`src/rtl/frequency_controller_pkg.sv`:
```
`default_nettype none
// ============================================================================
//  Module      : frequency_controller_pkg
//  Description : Shared constants for the lock-in reference frequency
//                controller: default frequency, step table, seven-segment
//                codes and scale-index width.
//  Revision    : 1.0  initial release
// ============================================================================
package frequency_controller_pkg;

   localparam int DEFAULT_FREQ = 1000;
   localparam int SCALE_W      = 2;
   localparam int STEP_W       = 14;

   typedef logic [SCALE_W-1:0] scale_idx_t;

   // Active-low segment codes, bit order {g,f,e,d,c,b,a}
   localparam logic [6:0] SEG_0     = 7'h40;
   localparam logic [6:0] SEG_1     = 7'h79;
   localparam logic [6:0] SEG_2     = 7'h24;
   localparam logic [6:0] SEG_3     = 7'h30;
   localparam logic [6:0] SEG_4     = 7'h19;
   localparam logic [6:0] SEG_5     = 7'h12;
   localparam logic [6:0] SEG_6     = 7'h02;
   localparam logic [6:0] SEG_7     = 7'h78;
   localparam logic [6:0] SEG_8     = 7'h00;
   localparam logic [6:0] SEG_9     = 7'h10;
   localparam logic [6:0] SEG_BLANK = 7'h7F;

   // Step table indexed by the scale index: 1 / 10 / 100 / 1000
   function automatic logic [STEP_W-1:0] step_value(input scale_idx_t idx);
      logic [STEP_W-1:0] s;
      case (idx)
         2'd0:    s = 14'd1;
         2'd1:    s = 14'd10;
         2'd2:    s = 14'd100;
         default: s = 14'd1000;
      endcase
      return s;
   endfunction

endpackage
`default_nettype wire

```
`src/rtl/seven_seg_decoder.sv`:
```
`default_nettype none
// ============================================================================
//  Module      : seven_seg_decoder
//  Description : 4-bit decimal digit to active-low seven-segment pattern.
//                Codes above 9 blank the display.
//  Revision    : 1.0  initial release
// ============================================================================
module seven_seg_decoder
   import frequency_controller_pkg::*;
(
   input  logic [3:0] digit_i,
   output logic [6:0] seg_o
);

   // Digit lookup; anything outside 0..9 is shown blank
   always_comb begin
      seg_o = SEG_BLANK;
      case (digit_i)
         4'd0:    seg_o = SEG_0;
         4'd1:    seg_o = SEG_1;
         4'd2:    seg_o = SEG_2;
         4'd3:    seg_o = SEG_3;
         4'd4:    seg_o = SEG_4;
         4'd5:    seg_o = SEG_5;
         4'd6:    seg_o = SEG_6;
         4'd7:    seg_o = SEG_7;
         4'd8:    seg_o = SEG_8;
         4'd9:    seg_o = SEG_9;
         default: seg_o = SEG_BLANK;
      endcase
   end

endmodule
`default_nettype wire

```
`src/rtl/frequency_controller_top.sv`:
```
`default_nettype none
// ============================================================================
//  Module      : frequency_controller_top
//  Description : Pushbutton-driven reference frequency setting for the
//                lock-in analyzer, with saturating inc/dec, selectable step
//                and a decimal seven-segment readout.
//  Revision    : 1.0  initial release
// ============================================================================
module frequency_controller_top
   import frequency_controller_pkg::*;
#(
   parameter int FREQUENCY_RANGE = 8192,
   parameter int W               = 13
)(
   input  logic         clk,
   input  logic         key_0,
   input  logic         key_1,
   input  logic         key_2,
   input  logic         key_3,
   output logic         reset_active,
   output logic [W-1:0] frequency_out,
   output logic [6:0]   HEX0,
   output logic [6:0]   HEX1,
   output logic [6:0]   HEX2,
   output logic [6:0]   HEX3,
   output logic [6:0]   HEX4,
   output logic [6:0]   HEX5,
   output logic [6:0]   HEX6,
   output logic [6:0]   HEX7
);

   localparam int              AW      = W + 1;
   localparam logic [AW-1:0]   MAX_EXT = AW'(FREQUENCY_RANGE - 1);

   logic             rst_meta_q;
   logic [3:1]       key_raw;
   logic [3:1]       press;
   logic [W-1:0]     freq_q, freq_d;
   scale_idx_t       scale_q, scale_d;
   logic [AW-1:0]    freq_ext, step_ext, sum_ext, diff_ext;
   logic [13:0]      fbin;
   logic [3:0]       digit [5];
   logic [6:0]       seg   [5];

   // Two-stage synchroniser for key_0; second stage stores the inverted level
   always_ff @(posedge clk) begin
      rst_meta_q   <= key_0;
      reset_active <= ~rst_meta_q;
   end

   assign key_raw = {key_3, key_2, key_1};

   // Per-key synchroniser and falling-edge detector. The history register
   // simply follows the synchronised level, including during reset, so a
   // key held through reset release is already seen as pressed and does not
   // fire until it is released and pressed again.
   for (genvar k = 1; k <= 3; k++) begin : g_key
      logic sync1_q, sync2_q, hist_q;

      // Synchronise the raw button and keep one cycle of history
      always_ff @(posedge clk) begin
         sync1_q <= key_raw[k];
         sync2_q <= sync1_q;
         hist_q  <= sync2_q;
      end

      assign press[k] = hist_q & ~sync2_q;
   end

   // Arithmetic is one bit wider than the register so neither direction wraps
   assign freq_ext = {1'b0, freq_q};
   assign step_ext = AW'(step_value(scale_q));
   assign sum_ext  = freq_ext + step_ext;
   assign diff_ext = freq_ext - step_ext;

   // Next frequency and scale; inc+dec together cancel, scale uses old step
   always_comb begin
      freq_d  = freq_q;
      scale_d = scale_q;
      if (press[1] && !press[2]) begin
         freq_d = (sum_ext > MAX_EXT) ? W'(MAX_EXT) : W'(sum_ext);
      end else if (press[2] && !press[1]) begin
         freq_d = (freq_ext < step_ext) ? '0 : W'(diff_ext);
      end
      if (press[3]) begin
         scale_d = scale_q + 2'd1;
      end
   end

   // Frequency and scale registers with synchronous reset
   always_ff @(posedge clk) begin
      if (reset_active) begin
         freq_q  <= W'(DEFAULT_FREQ);
         scale_q <= '0;
      end else begin
         freq_q  <= freq_d;
         scale_q <= scale_d;
      end
   end

   assign frequency_out = freq_q;

   // Decimal digits straight from the frequency register
   assign fbin     = 14'(freq_q);
   assign digit[3] = 4'((fbin / 14'd1000) % 14'd10);
   assign digit[2] = 4'((fbin / 14'd100) % 14'd10);
   assign digit[1] = 4'((fbin / 14'd10) % 14'd10);
   assign digit[0] = 4'(fbin % 14'd10);
   assign digit[4] = 4'(scale_q);

   for (genvar d = 0; d < 5; d++) begin : g_dec
      seven_seg_decoder u_dec (
         .digit_i (digit[d]),
         .seg_o   (seg[d])
      );
   end

   assign HEX0 = seg[0];
   assign HEX1 = seg[1];
   assign HEX2 = seg[2];
   assign HEX3 = seg[3];
   assign HEX4 = seg[4];
   assign HEX5 = SEG_BLANK;
   assign HEX6 = SEG_BLANK;
   assign HEX7 = SEG_BLANK;

endmodule
`default_nettype wire

```
`config.mk`:
```
export PLATFORM = ihp-sg13g2
export DESIGN_NAME = frequency_controller_top
export DESIGN_NICKNAME = d
export VERILOG_FILES = /design/src/rtl/frequency_controller_pkg.sv /design/src/rtl/seven_seg_decoder.sv /design/src/rtl/frequency_controller_top.sv
export SDC_FILE = /design/constraint.sdc
export NUM_CORES = 1
export LEC_CHECK = 0
export BUFFER_PORTS_ARGS = -buffer_cell sg13g2_buf_1
export CAP_MARGIN = 40
export CORE_ASPECT_RATIO = 0.5
export CORE_UTILIZATION = 55
export DETAILED_ROUTE_END_ITERATION = 10
export MAX_ROUTING_LAYER = Metal4
export PLACE_DENSITY = 0.84
export SLEW_MARGIN = 5
export SYNTH_ARGS = -nofsm -noshare
export SYNTH_HDL_FRONTEND = slang
export SYNTH_HIERARCHICAL = 1
export SYNTH_SLANG_ARGS = --single-unit
```
`constraint.sdc`:
```
create_clock -name clk -period 3.95 [get_ports clk]
set_input_delay 0.1975 -clock clk [delete_from_list [all_inputs] [get_ports clk]]
set_output_delay 0.1975 -clock clk [all_outputs]
set_load 0.1 [all_outputs]
```
==> results.py, run 1 <==
metrics = {
    "grt": {
        "antenna_found_initial": 0,
        "gr-usage-metal4_pct": 0.440,
        "grt_pass1_wl_um": 35400,
        "grt_overflow": 0,
        "grt_max_degree": 10,
        "metal2_usage_pct": 26.6,
        "top_usage_layer": "Metal2",
        "grt_pass1_vias": 5958,
        "grt_use_metal3_pct": 14.8,
        "grt_usage_pct": 14.0,
    },
    "cells_and_area": {
        "area_growth_pct": 13.0,
        "antenna_cells": 0,
        "final_cell_area_mm2": 0.0107,
        "finalNetCount": 1007,
        "utilization_pct": 63.6,
        "layout-drive-gt1-share_pct": 7.88,
    },
    "critical_path": {
        "cp-end-kind": "output port",
        "path_cells": "buf_1 -> or2_1 -> nand2_1 -> o21ai_1 -> o21ai_1 -> mux2_2 -> buf_1 -> a221oi_1 -> buf_1 -> o21ai_1 -> buf_2 -> buf_1 -> a21oi_1 -> o21ai_1 -> a221oi_1 -> and2_2 -> nand2_1 -> xnor2_1 -> buf_1 -> o21ai_1 -> and2_1 -> nand2_1 -> buf_8",
        "cp.required_ns": 3.75,
        "worstPathArrival_ns": 3.49,
        "r2r-end": "frequency_out[3]",
        "critPathKind": "flop to output port",
        "crit_path_start_kind": "flop",
        "slowest_stage": "dfrbpq_1",
        "reg2reg_depth": 13,
        "r2r-start": "frequency_out[4]",
        "reg2reg_slack_ns": 1.11,
        "critPathMaxFanout": 7,
        "cpPeakStageDelay_ns": 0.23,
    },
    "sta": {
        "max_slew_margin_pct": 64.8,
        "drv_fanout": 0,
        "fin_crit_ns": 3.68,
        "slew_viol_final": 0,
        "fin_skew_ns": 0.00395,
        "setup_ws_ns": 0.266,
        "min_period_over_period_pct": 93.3,
        "hold_violations": 0,
        "setup_viol": 0,
        "max_freq_ghz": 0.271,
        "worst_pin_slew_ns": 0.881,
    },
    "pwr": {
        "p_leak_uw": 0.429,
        "clock_power_share_pct": 6.6,
        "pwr-share-seq_pct": 15.1,
        "p_sw_uw": 1370,
        "swShare_pct": 55.5,
        "peakVddDrop_mv": 7.01,
        "p_comb_share_pct": 78.3,
        "power.internal_uw": 1100,
        "power_density_mw_per_mm2": 232,
    },
    "clock_tree": {
        "cts_sinks": 26,
        "clkTransAtPathRegs_ns": 0.03,
        "tritoncts": "done",
        "clockBufferDepth": 2,
        "cts_made_buffers": 5,
        "postCtsHoldBufs": 0,
        "clkLatencyLatePin_ns": 0.14,
        "htreeDepth": 2,
        "root_buffer": "buf_8",
    },
    "placement": {
        "place_congestion": 0.637,
        "post_dp_cell_area_mm2": 0.0102,
        "place_ws_ns": 0.0957,
        "numPortBuffers": 52,
        "dp_hpwl_um": 17300,
    },
    "logic_synthesis": {
        "syn_area_mm2": 0.00943,
        "yosysSeqAreaShare_pct": 13.5,
        "synth-compound-area-share_pct": 26.9,
        "ys_types": 40,
        "syn_inst": 875,
        "ys_warn_count": 8,
        "yosys.area_share.simple_pct": 38.6,
        "synth-xor-area-share_pct": 4.31,
        "synth_comb_area_leader": "simple AND/OR/NAND/NOR gates",
        "synth-seq-cells": 26,
        "avgSynthCellArea_um2": 10.8,
        "synth_ff_type": "dfrbpq_1",
        "muxShareOfSynthArea_pct": 3.08,
    },
    "detailed_routing": {
        "drt_first_pass_iters": 5,
        "antenna_left": 0,
        "via_count": 6458,
        "drc": 0,
        "wl_per_cell_um": 21.7,
        "drt_wl_total_um": 21800,
        "wl_metal2_um": 10800,
        "wl_metal4_um": 1800,
        "drtIter0Drc": 703,
        "wl_metal3_um": 9150,
        "viasPerCell": 6.44,
    },
    "floorplanning": {
        "ios": 75,
        "die_w_um": 220,
        "coreArea_mm2": 0.0168,
        "rows": 24,
        "initial_core_util_pct": 56.3,
        "tap_cells": 0,
        "die_h_um": 128,
        "die_area_mm2": 0.0281,
    },
    "flow_run": {
        "cap_violations": 0,
    },
    "hold_path": {
        "hp-start": "key_0",
        "hold-path-cell-count": 1,
        "whs_endpoint": "rst_meta_q",
        "hold_class": "input port to flop",
    },
    "outcome": {
        "status": "complete, no violations",
    },
}
[area by class of cell]
| cell class | count | area [µm²] |
|---|---|---|
| Fill cell | 976 | 6110 |
| Multi-Input combinational cell | 701 | 6890 |
| Sequential cell | 26 | 1280 |
| Clock inverter | 2 | 10.9 |
| Tie cell | 55 | 399 |
| Clock buffer | 6 | 125 |
| Timing Repair Buffer | 170 | 1710 |
| Inverter | 43 | 238 |
[flip-flops by register name, summed over array words and instances (netlist names)]
register       cells
scale_q            2
frequency_out     13
g_key.sync1_q      3
reset_active       1
rst_meta_q         1
g_key.hist_q       3
g_key.sync2_q      3
[cell usage after synthesis (6+ instances only)]
cell        n  area share [%]
a21o_1     21             2.8
a21oi_1    55             5.3
a221oi_1   29             4.5
a22oi_1    37             4.3
and2_1     30             2.9
and3_1      7            0.94
buf_1      68             5.2
buf_2      17             1.6
buf_4       6            0.92
buf_8      11             2.8
dfrbpq_1   26              14
inv_1      42             2.4
mux2_1     16             3.1
nand2_1    76             5.8
nand2b_1   32             3.1
nand3_1    46             4.4
nand3b_1   11             1.5
nand4_1    15             1.7
nor2_1     93             7.2
nor2b_1    26             2.5
nor3_1     30             2.9
nor4_1      8            0.92
o21ai_1   101             9.7
or2_1      15             1.4
xnor2_1    26             4.0
[what timing repair did]
action	in CTS	in global routing
pin swaps	2	16
setup buffers	4	26
setup endpoints to repair	5	28
resized for setup	0	17
[power groups by stage]
stage | sequential, µW | combinational [µW] | clock (µW)
after floorplan | 400 | 1340 | 0
after global placement | 375 | 1850 | 0
after detailed placement | 376 | 1890 | 0
after CTS | 373 | 1900 | 169
after global routing | 374 | 2030 | 180
final | 373 | 1930 | 164
[cells by family after synthesis]
kind of cell	after synthesis
AO/OA/AOI/OAI	245
other	2
XOR/XNOR	28
multiplexers	16
flip-flops	26
buffers and inverters	146
AND/OR/NAND/NOR	412
[worst max-delay path: cells and delay by family (launching register included)]
kind,cells,cell delay [ns]
buf+inv,7,0.86
flops,1,0.23
simple gates,6,0.78
compound gates,8,1.13
mux,1,0.20
xor+xnor,1,0.11
[cell usage in the layout, fill, tap and decap left out, types with 30 or more instances in the layout]
| cell type | count |
|---|---|
| o21ai_1 | 101 |
| nand3_1 | 46 |
| inv_1 | 43 |
| nor2_1 | 93 |
| buf_8 | 30 |
| buf_1 | 122 |
| a22oi_1 | 37 |
| nand2b_1 | 32 |
| tiehi | 47 |
| a21oi_1 | 54 |
| nand2_1 | 75 |
[metal layers]
metal / part of all wire, % / vias to the layer above
Metal2: 50 / 2828
Metal3: 42 / 384
Metal1: - / 3246
Metal5: 0 / -
Metal4: 8.2 / 0
[worst max path at each step]
stage                                  from       to  slack [ns]  depth (start not counted)
after detailed placement  frequency_out[12]  HEX1[3]         0.1                         20
after CTS                 frequency_out[12]  HEX1[3]        0.02                         21
after floorplan           frequency_out[12]  HEX1[6]       0.001                         20
final                      frequency_out[9]  HEX1[3]        0.27                         23
after global placement    frequency_out[12]  HEX1[0]        0.32                         20
after global routing      frequency_out[12]  HEX1[3]       -0.03                         24
[per-stage QoR]
stage          hold WS, ns  TNS, ns  cells  power [µW]
2_1_floorplan        0.184        0    928        1740
3_3_place_gp         0.184        0    965        2230
3_5_place_dp         0.191        0    965        2260
4_1_cts              0.124        0    977        2440
5_1_grt              0.117  -0.0494   1003        2590
6_report             0.133        0   1003        2470
No activity file was read; power rests on OpenSTA's default activity.
==> run 2, diff against run 1 <==
==> constraint.sdc (replaced) <==
create_clock -name clk -period 3.95 [get_ports clk]
set_input_delay 0.79 -clock clk [delete_from_list [all_inputs] [get_ports clk]]
set_output_delay 0.79 -clock clk [all_outputs]
set_load 0.1 [all_outputs]
==> run 2 against run 1 <==
Compared with the run above:
- the flow now finishes with violations (negative setup slack)
- power increased by 6.2%
- fmax down 15%
- sequential share of layout area down 1.3 points
- global-route usage up 1.7 points
- die area unchanged
- first-iteration DRC count is 77% higher
- worst setup slack worse by 0.67 ns
- sequential power barely moved
- worst hold slack gained 0.060 ns
- clock power about the same
- register-to-register slack worse by 0.09 ns
- critical endpoint is now HEX1[6]
- largest power group unchanged
==> results.py, run 2 (synthesized netlist as in run 1, its figures left out) <==
metrics = {
    "clock_tree": {
        "clockBufferDepth": 2,
        "postCtsHoldBufs": 0,
        "root_buffer": "buf_8",
        "htreeDepth": 2,
        "cts_sinks": 26,
        "cts_made_buffers": 5,
        "clkLatencyLatePin_ns": 0.15,
        "clkTransAtPathRegs_ns": 0.03,
        "tritoncts": "done",
    },
    "pwr": {
        "peakVddDrop_mv": 18.4,
        "power_density_mw_per_mm2": 217,
        "p_leak_uw": 0.379,
    },
    "placement": {
        "dp_hpwl_um": 18500,
        "place_congestion": 0.632,
        "post_dp_cell_area_mm2": 0.0106,
        "dp_cells": 999,
        "numPortBuffers": 52,
        "place_ws_ns": -0.0898,
    },
    "sta": {
        "worst_pin_slew_ns": 0.858,
        "fin_skew_ns": 0.00586,
        "rsz0062_at_grt": "yes",
        "fin_crit_ns": 4.35,
        "setup_viol": 28,
        "drv_fanout": 0,
        "slew_viol_final": 0,
        "hold_violations": 0,
        "max_freq_ghz": 0.230,
        "max_slew_margin_pct": 65.8,
        "setup_ws_ns": -0.401,
        "min_period_over_period_pct": 110,
        "tns_ns": -7.56,
    },
    "detailed_routing": {
        "drc": 0,
        "wl_metal3_um": 11200,
        "via_count": 7720,
        "wl_metal2_um": 12900,
        "drtIter0Drc": 1243,
        "drt_first_pass_iters": 5,
        "drt_wl_total_um": 28900,
        "wl_metal4_um": 4750,
        "viasPerCell": 6.85,
        "wl_per_cell_um": 25.6,
        "antenna_left": 0,
    },
    "grt": {
        "grt_max_degree": 10,
        "grt_pass1_wl_um": 39000,
        "grt_pass1_vias": 6391,
        "antenna_found_initial": 0,
        "grt_usage_pct": 15.7,
        "grt_overflow": 0,
    },
    "cells_and_area": {
        "layout_common_cells": "buf_1, o21ai_1, nor2_1, nand2_1, a21oi_1",
        "largest_reg_flops": 13,
        "area_growth_pct": 28.1,
        "layout-drive-gt1-share_pct": 14.9,
        "finalNetCount": 1132,
        "finalNonFillerCells": 1127,
        "layout_commonest_cell": "buf_1",
        "antenna_cells": 0,
        "final_cell_area_mm2": 0.0121,
    },
    "critical_path": {
        "cp-end-kind": "output port",
        "critPathMaxFanout": 8,
        "crit_path_start_kind": "flop",
        "worstPathArrival_ns": 3.56,
        "cp.required_ns": 3.16,
        "critPathKind": "flop to output port",
    },
    "hold_path": {
        "hold_class": "flop to flop",
    },
    "floorplanning": {
        "coreArea_mm2": 0.0168,
        "tap_cells": 0,
        "die_area_mm2": 0.0281,
        "die_w_um": 220,
        "die_h_um": 128,
        "initial_core_util_pct": 56.3,
        "ios": 75,
        "rows": 24,
    },
    "flow_run": {
        "cap_violations": 0,
    },
    "outcome": {
        "violations": "negative setup slack",
        "status": "finished with violations",
    },
}
[run 2: power by group]
group / switching, µW / internal [µW] / total (µW)
clock: 67.1 / 95.1 / 162
sequential: 11.0 / 365 / 376
combinational: 1360 / 720 / 2080
[run 2: layout make-up]
| cell class | instances | area [µm²] |
|---|---|---|
| multi-input combinational | 701 | 7110 |
| fill | 810 | 4680 |
| timing repair buffer | 295 | 2920 |
| sequential | 26 | 1280 |
| tie | 55 | 399 |
| inverter | 43 | 245 |
| clock buffer | 5 | 118 |
| clock inverter | 2 | 10.9 |
[run 2: worst paths after layout]
kind | slack (ns) | cells past startpoint | end | from
max reg2reg | 1.02 | 14 | frequency_out[3] | frequency_out[6]
max | -0.40 | 22 | HEX1[6] | frequency_out[12]
min reg2reg | 0.19 | 0 | g_key[1].sync2_q | g_key[1].sync1_q
min | 0.19 | 0 | g_key[1].sync2_q | g_key[1].sync1_q
[run 2: metrics by stage]
| step | hold slack [ns] | util [%] | power [µW] |
|---|---|---|---|
| floorplan | 0.184 | - | 1760 |
| global placement | 0.185 | 63.3 | 2300 |
| detailed placement | 0.186 | 63.3 | 2340 |
| CTS | 0.195 | 66.9 | 2540 |
| global route | 0.200 | 72.1 | 2730 |
| finish | 0.193 | 72.1 | 2620 |
[run 2: what timing repair did]
item	in CTS	in global routing
setup buffers	43	80
gates resized for setup	44	57
pin swaps	31	65
cloned	0	0
endpoints found under the setup margin	28	28
[run 2: routing by layer]
layer,up-vias,part of all wire [%],GRT usage (%)
Metal5,-,0,-
Metal4,0,16,1.06
Metal3,837,39,15.7
Metal2,3389,45,30.4
Metal1,3494,-,-
[run 2: critical path, stage by stage (launching register included)]
cell      delay (ns)
dfrbpq_2        0.24
buf_8           0.11
nand2_2         0.09
a221oi_1        0.17
nand3b_1        0.28
buf_4           0.17
a221oi_1        0.18
nand3b_1        0.16
buf_2           0.13
a21oi_1         0.09
a221oi_1        0.19
a21oi_1         0.13
o21ai_1         0.20
buf_1           0.12
nand2b_1        0.07
a21o_1          0.14
and2_2          0.14
buf_1           0.09
xnor2_1         0.23
o21ai_1         0.14
and2_2          0.12
o21ai_1         0.06
buf_8           0.14
==> run 3, diff against run 2 <==
--- a/config.mk
+++ b/config.mk
@@ -11,9 +11,8 @@
 export CORE_UTILIZATION = 55
 export DETAILED_ROUTE_END_ITERATION = 10
 export MAX_ROUTING_LAYER = Metal4
-export PLACE_DENSITY = 0.84
+export PLACE_DENSITY = 0.83
 export SLEW_MARGIN = 5
 export SYNTH_ARGS = -nofsm -noshare
 export SYNTH_HDL_FRONTEND = slang
-export SYNTH_HIERARCHICAL = 1
 export SYNTH_SLANG_ARGS = --single-unit
==> run 3 against run 2 <==
Compared with the run above:
- the flow still finishes with violations (negative setup slack)
- worst setup slack better by 0.29 ns
- via count up 4.8%
- critical path depth up 1
- wire length down 2.5%
- worst hold slack worse by 0.00072 ns
==> results.py, run 3 <==
metrics = {
    "grt": {
        "antenna_found_initial": 0,
        "grt_max_degree": 9,
        "grt_pass1_wl_um": 42200,
        "grt_pass1_vias": 7171,
        "grt_overflow": 0,
        "grt_usage_pct": 14.8,
    },
    "flow_run": {
        "cap_violations": 0,
    },
    "sta": {
        "min_period_over_period_pct": 103,
        "setup_viol": 8,
        "fin_skew_ns": 0.00423,
        "worst_pin_slew_ns": 0.497,
        "max_freq_ghz": 0.246,
        "max_slew_margin_pct": 80.2,
        "drv_fanout": 0,
        "slew_viol_final": 0,
        "hold_violations": 0,
        "setup_ws_ns": -0.110,
        "rsz0062_at_grt": "yes",
        "fin_crit_ns": 4.06,
        "hold_slack_ns": 0.192,
    },
    "pwr": {
        "pwr-share-seq_pct": 17.0,
        "peakVddDrop_mv": 7.78,
        "p_leak_uw": 0.486,
        "p_sw_uw": 1320,
        "swShare_pct": 49.6,
        "p_comb_share_pct": 72.1,
        "clock_power_share_pct": 10.9,
        "power_uw": 2650,
        "power.internal_uw": 1340,
        "power_density_mw_per_mm2": 201,
    },
    "floorplanning": {
        "die_h_um": 135,
        "tap_cells": 0,
        "coreArea_mm2": 0.0196,
        "ios": 75,
        "die_area_mm2": 0.0318,
        "initial_core_util_pct": 56.2,
        "die_w_um": 235,
        "rows": 26,
    },
    "detailed_routing": {
        "drt_first_pass_iters": 5,
        "via_count": 8092,
        "wl_per_cell_um": 23.7,
        "drtIter0Drc": 1013,
        "antenna_left": 0,
        "drc": 0,
        "viasPerCell": 6.81,
        "drt_wl_total_um": 28200,
    },
    "critical_path": {
        "cp-end-kind": "output port",
        "crit_path_start_kind": "flop",
        "critPathMaxFanout": 7,
        "worstPathArrival_ns": 3.27,
        "critPathKind": "flop to output port",
        "cp.required_ns": 3.16,
    },
    "cells_and_area": {
        "finalNetCount": 1188,
        "layout-drive-gt1-share_pct": 15.3,
        "nFillCells": 1007,
        "layout_commonest_cell": "buf_1",
        "area_growth_pct": 19.8,
        "finalNonFillerCells": 1188,
        "antenna_cells": 0,
        "layout_common_cells": "buf_1, o21ai_1, nor2_1, a21oi_1, nand2_1",
        "largest_reg_flops": 13,
    },
    "clock_tree": {
        "postCtsHoldBufs": 0,
        "cts_made_buffers": 9,
        "clockBufferDepth": 2,
        "cts_sinks": 31,
        "tritoncts": "done",
        "root_buffer": "buf_8",
        "clkLatencyLatePin_ns": 0.17,
        "htreeDepth": 3,
        "clkTransAtPathRegs_ns": 0.03,
    },
    "logic_synthesis": {
        "synth_ff_type": "dfrbpq_1",
        "ys_top_cells_by_area": "dfrbpq_1, o21ai_1, a21oi_1, nor2_1, buf_1",
        "yosysSeqAreaShare_pct": 13.8,
        "synth-seq-cells": 31,
        "syn_area_mm2": 0.0110,
        "yosys-top-cells-count": "o21ai_1, nor2_1, a21oi_1",
        "avgSynthCellArea_um2": 11.2,
        "synth_area_leader_cell": "dfrbpq_1",
        "ys_types": 44,
        "synth.most_common_cell": "o21ai_1",
        "ys_warn_count": 1,
        "syn_inst": 989,
        "synth_top_area_share_pct": 13.8,
    },
    "placement": {
        "dp_hpwl_um": 20600,
        "place_congestion": 0.690,
        "dp_cells": 1076,
        "numPortBuffers": 52,
    },
    "hold_path": {
        "hold_class": "flop to flop",
    },
    "outcome": {
        "violations": "negative setup slack",
        "status": "finished with violations",
    },
}
==> run 3: area by class of cell <==
type / count / area [µm²] / area share [%]
Clock buffer: 15 / 256 / 1.93
Clock inverter: 1 / 5.44 / 0.0412
Inverter: 27 / 161 / 1.22
Multi-Input combinational cell: 800 / 8260 / 62.5
Sequential cell: 31 / 1530 / 11.6
Tie cell: 53 / 385 / 2.91
Timing Repair Buffer: 261 / 2630 / 19.9
==> run 3: kinds of logic after synthesis <==
| kind of cell | count (synthesis) | share of synthesized area, % |
|---|---|---|
| simple gates | 454 | 37.3 |
| buf+inv | 156 | 13.3 |
| mux | 18 | 3.34 |
| flops | 31 | 13.8 |
| xor+xnor | 41 | 5.39 |
| other cells | 2 | 0.132 |
| compound gates | 287 | 26.8 |
==> run 3: final timing paths <==
check | from | endpoint | slack [ns] | cells past startpoint
max reg2reg | frequency_out[3] | frequency_out[1] | 0.97 | 15
max | frequency_out[8] | HEX1[1] | -0.11 | 23
min | g_key[1].sync1_q | g_key[1].sync2_q | 0.19 | 0
min reg2reg | g_key[1].sync1_q | g_key[1].sync2_q | 0.19 | 0
==> run 3: metrics by stage <==
stage          util [%]  setup TNS (ns)  area, µm²  setup WS [ns]
6_report           67.4          -0.376      13200         -0.110
5_1_grt            67.4           -3.29      13200         -0.277
4_1_cts            62.5               0      12300      0.0000637
3_5_place_dp       60.0          -0.141      11800        -0.0451
3_3_place_gp       60.0               0      11800         0.0806
2_1_floorplan         -          -0.902      11500         -0.211
==> run 3: power by group through the flow <==
stage	Clock (µW)	Sequential, µW	Combinational (µW)
finish	289	450	1910
floorplan	0	485	1250
CTS	289	450	1740
global route	306	452	2030
detailed placement	0	453	1710
global placement	0	452	1680
==> run 3: layer usage <==
metal	wire [µm]	vias to the layer above	part of all wire (%)	global-route usage [%]
Metal1	-	3823	-	-
Metal2	13000	3671	46	26.7
Metal3	12400	598	44	16.9
Metal4	2700	0	9.6	0.156
Metal5	0	-	0	-
==> run 3: timing repair <==
action | 4_1_cts | 5_1_grt
setup endpoints to repair | 19 | 21
pin swaps | 13 | 56
setup buffers | 23 | 75
resized for setup | 9 | 92
endpoints found under the hold margin | 0 | 0
==> run 3: worst max-delay path: stages, from the launching register on <==
cell      delay (ns)
dfrbpq_2        0.22
buf_8           0.09
or2_2           0.14
a221oi_1        0.16
o21ai_1         0.15
a21oi_1         0.12
mux2_2          0.21
buf_2           0.09
buf_2           0.08
a221oi_1        0.11
buf_1           0.14
nor2_2          0.10
a21oi_1         0.12
a221oi_1        0.13
buf_1           0.12
or2_1           0.14
a21o_2          0.14
or2_2           0.19
buf_2           0.10
nand2_2         0.08
buf_8           0.09
nand4_1         0.12
o21ai_1         0.11
buf_8           0.15
